`src/rtl/pong_score.sv`:
```
// Score keeper and digit overlay for the pong playfield: counts points once per frame,
// detects match end and renders both scores as scaled 3x5 glyphs on a registered pixel.
module pong_score #(
   parameter int WIN_SCORE  = 9,
   parameter int SCALE_LOG2 = 3,
   parameter int DIGIT0_X   = 392,
   parameter int DIGIT1_X   = 448,
   parameter int DIGIT_Y    = 59
) (
   input  logic       pixel_clock,
   input  logic       reset,
   input  logic [9:0] h_cnt,
   input  logic [9:0] v_cnt,
   input  logic       vga_vs,
   input  logic       game_running,
   input  logic       ball_exits_left,
   input  logic       ball_exits_right,
   input  logic       start,
   output logic [3:0] score_0,
   output logic [3:0] score_1,
   output logic       match_over,
   output logic       winner,
   output logic       score_pixel,
   output logic [1:0] fsm_state
);

   // Encoding is visible on fsm_state: IDLE=0, PLAY=1, SCORED=2, MATCH_OVER=3.
   typedef enum logic [1:0] {
      IDLE       = 2'd0,
      PLAY       = 2'd1,
      SCORED     = 2'd2,
      MATCH_OVER = 2'd3
   } state_t;

   localparam logic [3:0] WIN    = 4'(WIN_SCORE);
   localparam logic [9:0] D0_X   = 10'(DIGIT0_X);
   localparam logic [9:0] D1_X   = 10'(DIGIT1_X);
   localparam logic [9:0] D_Y    = 10'(DIGIT_Y);
   localparam logic [9:0] CELL_W = 10'(3 << SCALE_LOG2);
   localparam logic [9:0] CELL_H = 10'(5 << SCALE_LOG2);

   state_t     state_q, state_d;
   logic       vs_q;
   logic       frame_tick;
   logic       parity_q;
   logic [3:0] score_0_d, score_1_d;
   logic       winner_d;
   logic       show_0, show_1;
   logic       pixel_d;

   assign frame_tick = vga_vs & ~vs_q;
   assign match_over = (state_q == MATCH_OVER);
   assign fsm_state  = state_q;

   always_ff @(posedge pixel_clock) begin
      if (reset) begin
         state_q     <= IDLE;
         vs_q        <= 1'b1;
         parity_q    <= 1'b0;
         score_0     <= 4'd0;
         score_1     <= 4'd0;
         winner      <= 1'b0;
         score_pixel <= 1'b0;
      end else begin
         state_q     <= state_d;
         vs_q        <= vga_vs;
         parity_q    <= parity_q ^ frame_tick;
         score_0     <= score_0_d;
         score_1     <= score_1_d;
         winner      <= winner_d;
         score_pixel <= pixel_d;
      end
   end

   always_comb begin
      state_d   = state_q;
      score_0_d = score_0;
      score_1_d = score_1;
      winner_d  = winner;
      if (frame_tick) begin
         case (state_q)
            IDLE: if (game_running) state_d = PLAY;
            PLAY: begin
               // A double exit is ambiguous, so it scores nothing and the rally continues.
               if (ball_exits_left ^ ball_exits_right) begin
                  if (ball_exits_left) begin
                     if (score_1 < WIN) score_1_d = score_1 + 4'd1;
                  end else begin
                     if (score_0 < WIN) score_0_d = score_0 + 4'd1;
                  end
                  state_d = SCORED;
               end else if (!ball_exits_left && !game_running) begin
                  state_d = IDLE;
               end
            end
            SCORED: begin
               if (!game_running) begin
                  if (score_0 == WIN || score_1 == WIN) begin
                     state_d  = MATCH_OVER;
                     winner_d = (score_1 == WIN);
                  end else begin
                     state_d = IDLE;
                  end
               end
            end
            MATCH_OVER: begin
               if (start) begin
                  score_0_d = 4'd0;
                  score_1_d = 4'd0;
                  state_d   = IDLE;
               end
            end
            default: state_d = IDLE;
         endcase
      end
   end

   function automatic logic [14:0] glyph(input logic [3:0] d);
      case (d)
         4'd0:    glyph = 15'b111_101_101_101_111;
         4'd1:    glyph = 15'b010_110_010_010_111;
         4'd2:    glyph = 15'b111_001_111_100_111;
         4'd3:    glyph = 15'b111_001_111_001_111;
         4'd4:    glyph = 15'b101_101_111_001_001;
         4'd5:    glyph = 15'b111_100_111_001_111;
         4'd6:    glyph = 15'b111_100_111_101_111;
         4'd7:    glyph = 15'b111_001_001_001_001;
         4'd8:    glyph = 15'b111_101_111_101_111;
         4'd9:    glyph = 15'b111_101_111_001_111;
         default: glyph = 15'b0;
      endcase
   endfunction

   function automatic logic cell_lit(input logic [9:0] h, input logic [9:0] v,
                                     input logic [9:0] x0, input logic [3:0] d);
      logic [9:0]  dx, dy;
      logic [1:0]  col;
      logic [2:0]  row;
      logic [3:0]  idx;
      logic [15:0] g;
      dx  = h - x0;
      dy  = v - D_Y;
      col = 2'(dx >> SCALE_LOG2);
      row = 3'(dy >> SCALE_LOG2);
      idx = 4'(row) * 4'd3 + 4'(col);
      // Padded to 16 bits so any 4-bit index stays in range outside the digit box.
      g   = {glyph(d), 1'b0};
      cell_lit = (h >= x0) && (dx < CELL_W) && (v >= D_Y) && (dy < CELL_H) && g[4'd15 - idx];
   endfunction

   // Loser digit blinks during the match-over display; winner stays steady.
   assign show_0 = !(match_over && winner && parity_q);
   assign show_1 = !(match_over && !winner && parity_q);

   always_comb begin
      pixel_d = (show_0 && cell_lit(h_cnt, v_cnt, D0_X, score_0)) ||
                (show_1 && cell_lit(h_cnt, v_cnt, D1_X, score_1));
   end

endmodule
```
`config.mk`:
```
export PLATFORM = ihp-sg13g2
export DESIGN_NAME = pong_score
export DESIGN_NICKNAME = d
export VERILOG_FILES = /design/src/rtl/pong_score.sv
export SDC_FILE = /design/constraint.sdc
export NUM_CORES = 1
export LEC_CHECK = 0
export ABC_AREA = 1
export BUFFER_PORTS_ARGS = -buffer_cell sg13g2_buf_2
export CAP_MARGIN = 10
export CORE_ASPECT_RATIO = 0.6
export CORE_MARGIN = 35
export CORE_UTILIZATION = 60
export DETAILED_ROUTE_END_ITERATION = 10
export PLACE_DENSITY = 0.85
export SYNTH_ARGS = -nofsm -noshare
export SYNTH_HDL_FRONTEND = slang
export SYNTH_SLANG_ARGS = --single-unit
```
`constraint.sdc`:
```
create_clock -name pixel_clock -period 2.4 [get_ports pixel_clock]
set_input_delay 0.48 -clock pixel_clock [delete_from_list [all_inputs] [get_ports pixel_clock]]
set_output_delay 0.48 -clock pixel_clock [all_outputs]
set_load 0.01 [all_outputs]
```
==> impl_metrics.json, run 1 <==
{
  "numClockSinks": 36,
  "drtIter0Drc": 118,
  "port_buffers": 36,
  "final_hold_viol_count": 0,
  "grt_pass1_wl_um": 12700,
  "powerDensity_mw_per_mm2": 251,
  "synth-warning-count": 1,
  "slew_headroom_pct": 90.1,
  "io_pins": 40,
  "rsz0062_at_grt": "no",
  "setup-tns-final_ns": 0,
  "cp.required_ns": 2.49,
  "die-width_um": 177,
  "final_util_pct": 75.1,
  "grt_max_degree": 9,
  "min_period_over_period_pct": 75.1,
  "drv_fanout": 0,
  "post-cts-setup-buffers": 0,
  "status": "finished, final reports clean",
  "num_vias": 2096,
  "worstSetupStartpointType": "input port",
  "htreeDepth": 3,
  "worst-path-max-fanout": 5,
  "synth_area_leaders": "dfrbpq_1, nand2_1, inv_1",
  "synth_top_area_share_pct": 42.9,
  "nNetsFinal": 422,
  "hold_depth": 2,
  "synth_cell_type_count": 27,
  "nWellTaps": 0,
  "report.final.slew_viol_count": 0,
  "skew_ns": 0.00553,
  "path_class": "input port to flop",
  "grt_antenna_before_repair": 0,
  "end_kind": "flop",
  "postRouteAntennaNets": 0,
  "clockBufferDepth": 2,
  "cp_data_arrival_time_ns": 1.90,
  "p_leak_nw": 119,
  "drt-metal2-wl_um": 4010,
  "insertion_delay_ns": 0.23,
  "synth_cells": 313,
  "fin_crit_ns": 1.80,
  "timing.rr.start": "fsm_state[1]",
  "post_cts_resized": 0,
  "drt_pass1_iterations": 4,
  "diodes": 0,
  "worst_slew_pin_slew_ns": 0.248,
  "yosysSeqAreaShare_pct": 42.9,
  "gp_congestion": 0.501,
  "drive_above_1_share_pct": 19.1,
  "syn_to_final_growth_pct": 17.8,
  "wl_metal3_um": 3860,
  "wl_metal4_um": 177,
  "grt_pass1_vias": 2167,
  "coreArea_mm2": 0.00644,
  "routed_wl_um": 8080,
  "via_per_inst": 5.28,
  "synth-seq-cells": 36,
  "wire_per_inst_um": 20.4,
  "hp-start": "parity_q",
  "layout_commonest_cell": "nand2_1",
  "initial_core_util_pct": 63.8,
  "drv_cap": 0,
  "peakVddDrop_mv": 3.80,
  "ctsRootBufferMaster": "buf_4",
  "synth.avg_cell_area_um2": 13.1,
  "die_h_um": 134,
  "reg2reg_depth": 11,
  "critPathLaunch": "v_cnt[2]",
  "final_cell_mix": "nand2_1, inv_1, dfrbpq_1, tiehi, buf_2",
  "die_area_mm2": 0.0237,
  "drc": 0,
  "yosys.area.top_type": "dfrbpq_1",
  "setup_viol": 0,
  "hpwl_um": 6780,
  "grt_usage_pct": 4.67,
  "cts_buffers": 9,
  "min_path_type": "flop to flop",
  "holdBufCountCts": 0,
  "syn_area_mm2": 0.00411,
  "clk_pin_slew_ns": 0.04,
  "row_count": 16,
  "grt_overflow": 0,
  "max_freq_mhz": 555,
  "tritoncts": "built"
}
## path summary, 6_finish.rpt
kind	slack, ns	endpoint
setup reg to reg	0.63	flop
hold reg to reg	0.33	parity_q
setup / recovery	0.60	score_pixel
hold / removal	0.33	parity_q
## cells in the mapped netlist
library cell	instances
nand2_1	55
inv_1	47
dfrbpq_1	36
nand3_1	25
nor2_1	25
o21ai_1	25
a21oi_1	21
nand2b_1	13
nand2_2	11
nor3_1	7
nand3b_1	6
inv_2	5
nor2_2	5
nor2b_1	5
a21o_1	4
xnor2_1	4
nor2b_2	3
nor3_2	3
xor2_1	3
a21oi_2	2
nor4_1	2
and2_1	1
buf_2	1
inv_4	1
nand2b_2	1
nand4_1	1
tiehi	1
## critical path, cell delays in order
cell,delay (ns)
buf_2,0.06
inv_2,0.04
nand2_2,0.07
xnor2_1,0.17
inv_2,0.08
nand2_1,0.07
nand2_1,0.09
nand2_2,0.06
nand3_1,0.20
nand2_2,0.12
nand2_1,0.07
nand2_1,0.04
nand2_1,0.05
nand2_1,0.04
nor2_1,0.04
nor2b_2,0.04
nand2_1,0.08
a21oi_1,0.09
## layout make-up
class | count | area [um2]
clock buffer | 9 | 131
clock inverter | 4 | 21.8
fill | 326 | 1600
inverter | 53 | 303
multi-input combinational | 222 | 2030
sequential | 36 | 1760
tie | 36 | 261
timing repair buffer | 37 | 334
## layer usage
layer | GRT usage (%) | part of all wire [%]
Metal5 | 0 | 0.41
Metal3 | 8.17 | 48
Metal4 | 0 | 2.2
Metal2 | 10.8 | 50
## stage by stage
| step | power [W] | setup WS (ns) | hold slack (ns) | area, um2 | cells |
|---|---|---|---|---|---|
| after floorplan | 0.000899 | 0.735 | 0.294 | 4360 | 348 |
| after global placement | 0.000933 | 0.459 | 0.311 | 4690 | 384 |
| after detailed placement | 0.000939 | 0.390 | 0.316 | 4690 | 384 |
| after CTS | 0.00122 | 0.621 | 0.329 | 4840 | 397 |
| after global routing | 0.00127 | 0.460 | 0.361 | 4840 | 397 |
| final | 0.00122 | 0.597 | 0.333 | 4840 | 397 |
## power breakdown
part           internal (W)  switching, W  total [W]
registers          0.000770    0.00000159   0.000772
logic             0.0000604      0.000103   0.000164
clock network      0.000142      0.000139   0.000282
total              0.000973      0.000244    0.00122
## kinds of logic (layout without fill, tap and decap cells)
logic type,Yosys count,after routing,share of synthesized area (%)
other cells,1,36,0.177
simple gates,163,163,34.7
xor+xnor,7,7,2.47
buf+inv,54,103,7.59
flops,36,36,42.9
compound gates,52,52,12.1
(Power assumes the default switching activity.)
==> run 2, diff against run 1 <==
ABC_AREA = 0   (was 1)
CORE_UTILIZATION = 59   (was 60)
PLACE_DENSITY = 0.82   (was 0.85)
clock period = 1.75 ns   (was 2.4 ns; I/O delays follow)
==> run 2 against run 1 <==
Worst setup slack worse by 0.41 ns. Utilization is 2.5 points lower. Sequential share of layout area decreased by 6.4 points. Synthesized cell count rose by 15%. Worst hold slack got worse by 0.013 ns. Clock power rose by 38%. Area after synthesis up 23%. Global-route usage rose by 0.84 points. Final cell count rose by 18%. Sequential power increased by 37%. Critical endpoint unchanged. Largest power group unchanged.
==> impl_metrics.json, run 2 <==
{
  "status": "finished, final reports clean",
  "wire_per_inst_um": 23.5,
  "fin_crit_ns": 1.56,
  "hpwl_um": 9120,
  "final_util_pct": 72.6,
  "routed_wl_um": 11000,
  "fill_cells": 387,
  "drtIter0Drc": 211,
  "port_buffers": 36,
  "final_hold_viol_count": 0,
  "grt_antenna_before_repair": 0,
  "syn_area_mm2": 0.00505,
  "final_cell_mix": "buf_2, dfrbpq_1, tiehi, buf_1, nor2_1",
  "min_path_type": "input port to flop",
  "synth_cells": 361,
  "peakVddDrop_mv": 3.17,
  "drc": 0,
  "end_kind": "flop",
  "syn_to_final_growth_pct": 16.3,
  "fin_cells": 469,
  "nNetsFinal": 494,
  "skew_ns": 0.0112,
  "nWellTaps": 0,
  "num_vias": 2824,
  "p_leak_nw": 170,
  "grt_overflow": 0,
  "ctsRootBufferMaster": "buf_4",
  "worst-path-max-fanout": 7,
  "grt_usage_pct": 5.51,
  "diodes": 0,
  "powerDensity_mw_per_mm2": 288,
  "htreeDepth": 3,
  "ys.flop_type": "dfrbpq_1",
  "synth_common_cells": "dfrbpq_1, nor2_1, o21ai_1",
  "post_cts_resized": 0,
  "holdBufCountCts": 0,
  "drv_cap": 0,
  "grt_max_degree": 9,
  "grt_pass1_vias": 2965,
  "clk_pin_slew_ns": 0.05,
  "p_total_w": 0.00169,
  "worst_slew_pin_slew_ns": 0.376,
  "cp_data_arrival_time_ns": 1.68,
  "drv_fanout": 0,
  "tritoncts": "built",
  "post-cts-setup-buffers": 0,
  "placed_area_mm2": 0.00573,
  "numPlacedInstances": 456,
  "synth_top_area_share_pct": 34.9,
  "design_area_mm2": 0.00588,
  "path_class": "input port to flop",
  "gp_congestion": 0.498,
  "min_period_over_period_pct": 89.4,
  "grt_pass1_wl_um": 17700,
  "die-width_um": 189,
  "numClockSinks": 36,
  "cts_buffers": 9,
  "synth.avg_cell_area_um2": 14.0,
  "via_per_inst": 6.02,
  "rsz0062_at_grt": "no",
  "synth-seq-cells": 36,
  "postRouteAntennaNets": 0,
  "worstSetupStartpointType": "input port",
  "clockBufferDepth": 2,
  "initial_core_util_pct": 62.4,
  "setup_viol": 0,
  "yosysMostFrequentCell": "dfrbpq_1",
  "drive_above_1_share_pct": 14.7,
  "row_count": 18,
  "synth-warning-count": 1,
  "io_pins": 40,
  "layout_commonest_cell": "buf_2",
  "yosysSeqAreaShare_pct": 34.9,
  "max_freq_mhz": 639,
  "die_area_mm2": 0.0269,
  "report.final.slew_viol_count": 0,
  "yosys.area.top_type": "dfrbpq_1",
  "cp.required_ns": 1.86,
  "insertion_delay_ns": 0.22,
  "coreArea_mm2": 0.00810,
  "synth_cell_type_count": 39,
  "slew_headroom_pct": 85.0,
  "synth_area_leaders": "dfrbpq_1, o21ai_1, nor2_1",
  "drt_pass1_iterations": 4,
  "die_h_um": 142
}
==> run 2: per-stage QoR <==
| step | worst slack (ns) | hold WS, ns | setup TNS [ns] |
|---|---|---|---|
| after global placement | 0.00579 | 0.322 | 0 |
| after detailed placement | -0.0147 | 0.328 | -0.0147 |
| after CTS | 0.219 | 0.313 | 0 |
| final | 0.185 | 0.320 | 0 |
| after floorplan | 0.228 | 0.309 | 0 |
| after global routing | 0.0808 | 0.320 | 0 |
==> run 2: path summary, 6_finish.rpt <==
kind                    from  cells past startpoint  slack [ns]           to
setup / recovery    v_cnt[4]                     12        0.19  score_pixel
hold / removal        vga_vs                      2        0.32         vs_q
setup reg to reg  score_1[0]                      8        0.21         flop
hold reg to reg     parity_q                      2        0.34     parity_q
==> run 2: power by group <==
group / switching, W / internal [W] / total [W]
registers: 0.00000294 / 0.00106 / 0.00106
logic: 0.000133 / 0.000108 / 0.000242
clock network: 0.000193 / 0.000195 / 0.000389
==> run 2: kinds of logic after synthesis <==
logic type      count (synthesis)  share of synthesized area (%)
compound gates                 88                           17.9
mux                            13                           5.10
flops                          36                           34.9
buf+inv                        35                           6.78
xor+xnor                       15                           4.31
simple gates                  173                           30.9
other cells                     1                          0.144
==> run 2: worst max-delay path, cell delays in order <==
cell and delay [ns]:
buf_2 0.08, buf_2 0.11, buf_2 0.11, nand2b_1 0.12, nor3_1 0.17, a221oi_1 0.08
o21ai_1 0.06, buf_4 0.13, nand3_1 0.08, nor2b_1 0.10, a221oi_1 0.15, or3_1 0.13
==> run 2: cell type report <==
type                            instances  area (um2)  share of cell area [%]
Clock buffer                            9         131                    2.22
Clock inverter                          4        21.8                   0.370
Inverter                               16        98.0                    1.67
Multi-Input combinational cell        289        2940                    50.0
Sequential cell                        36        1760                    30.0
Tie cell                               36         261                    4.44
Timing Repair Buffer                   79         662                    11.3
==> run 2: per-layer routing <==
layer	routed length [um]	track usage [%]
Metal5	50	0
Metal2	5580	12.9
Metal4	436	0.262
Metal3	4960	9.26
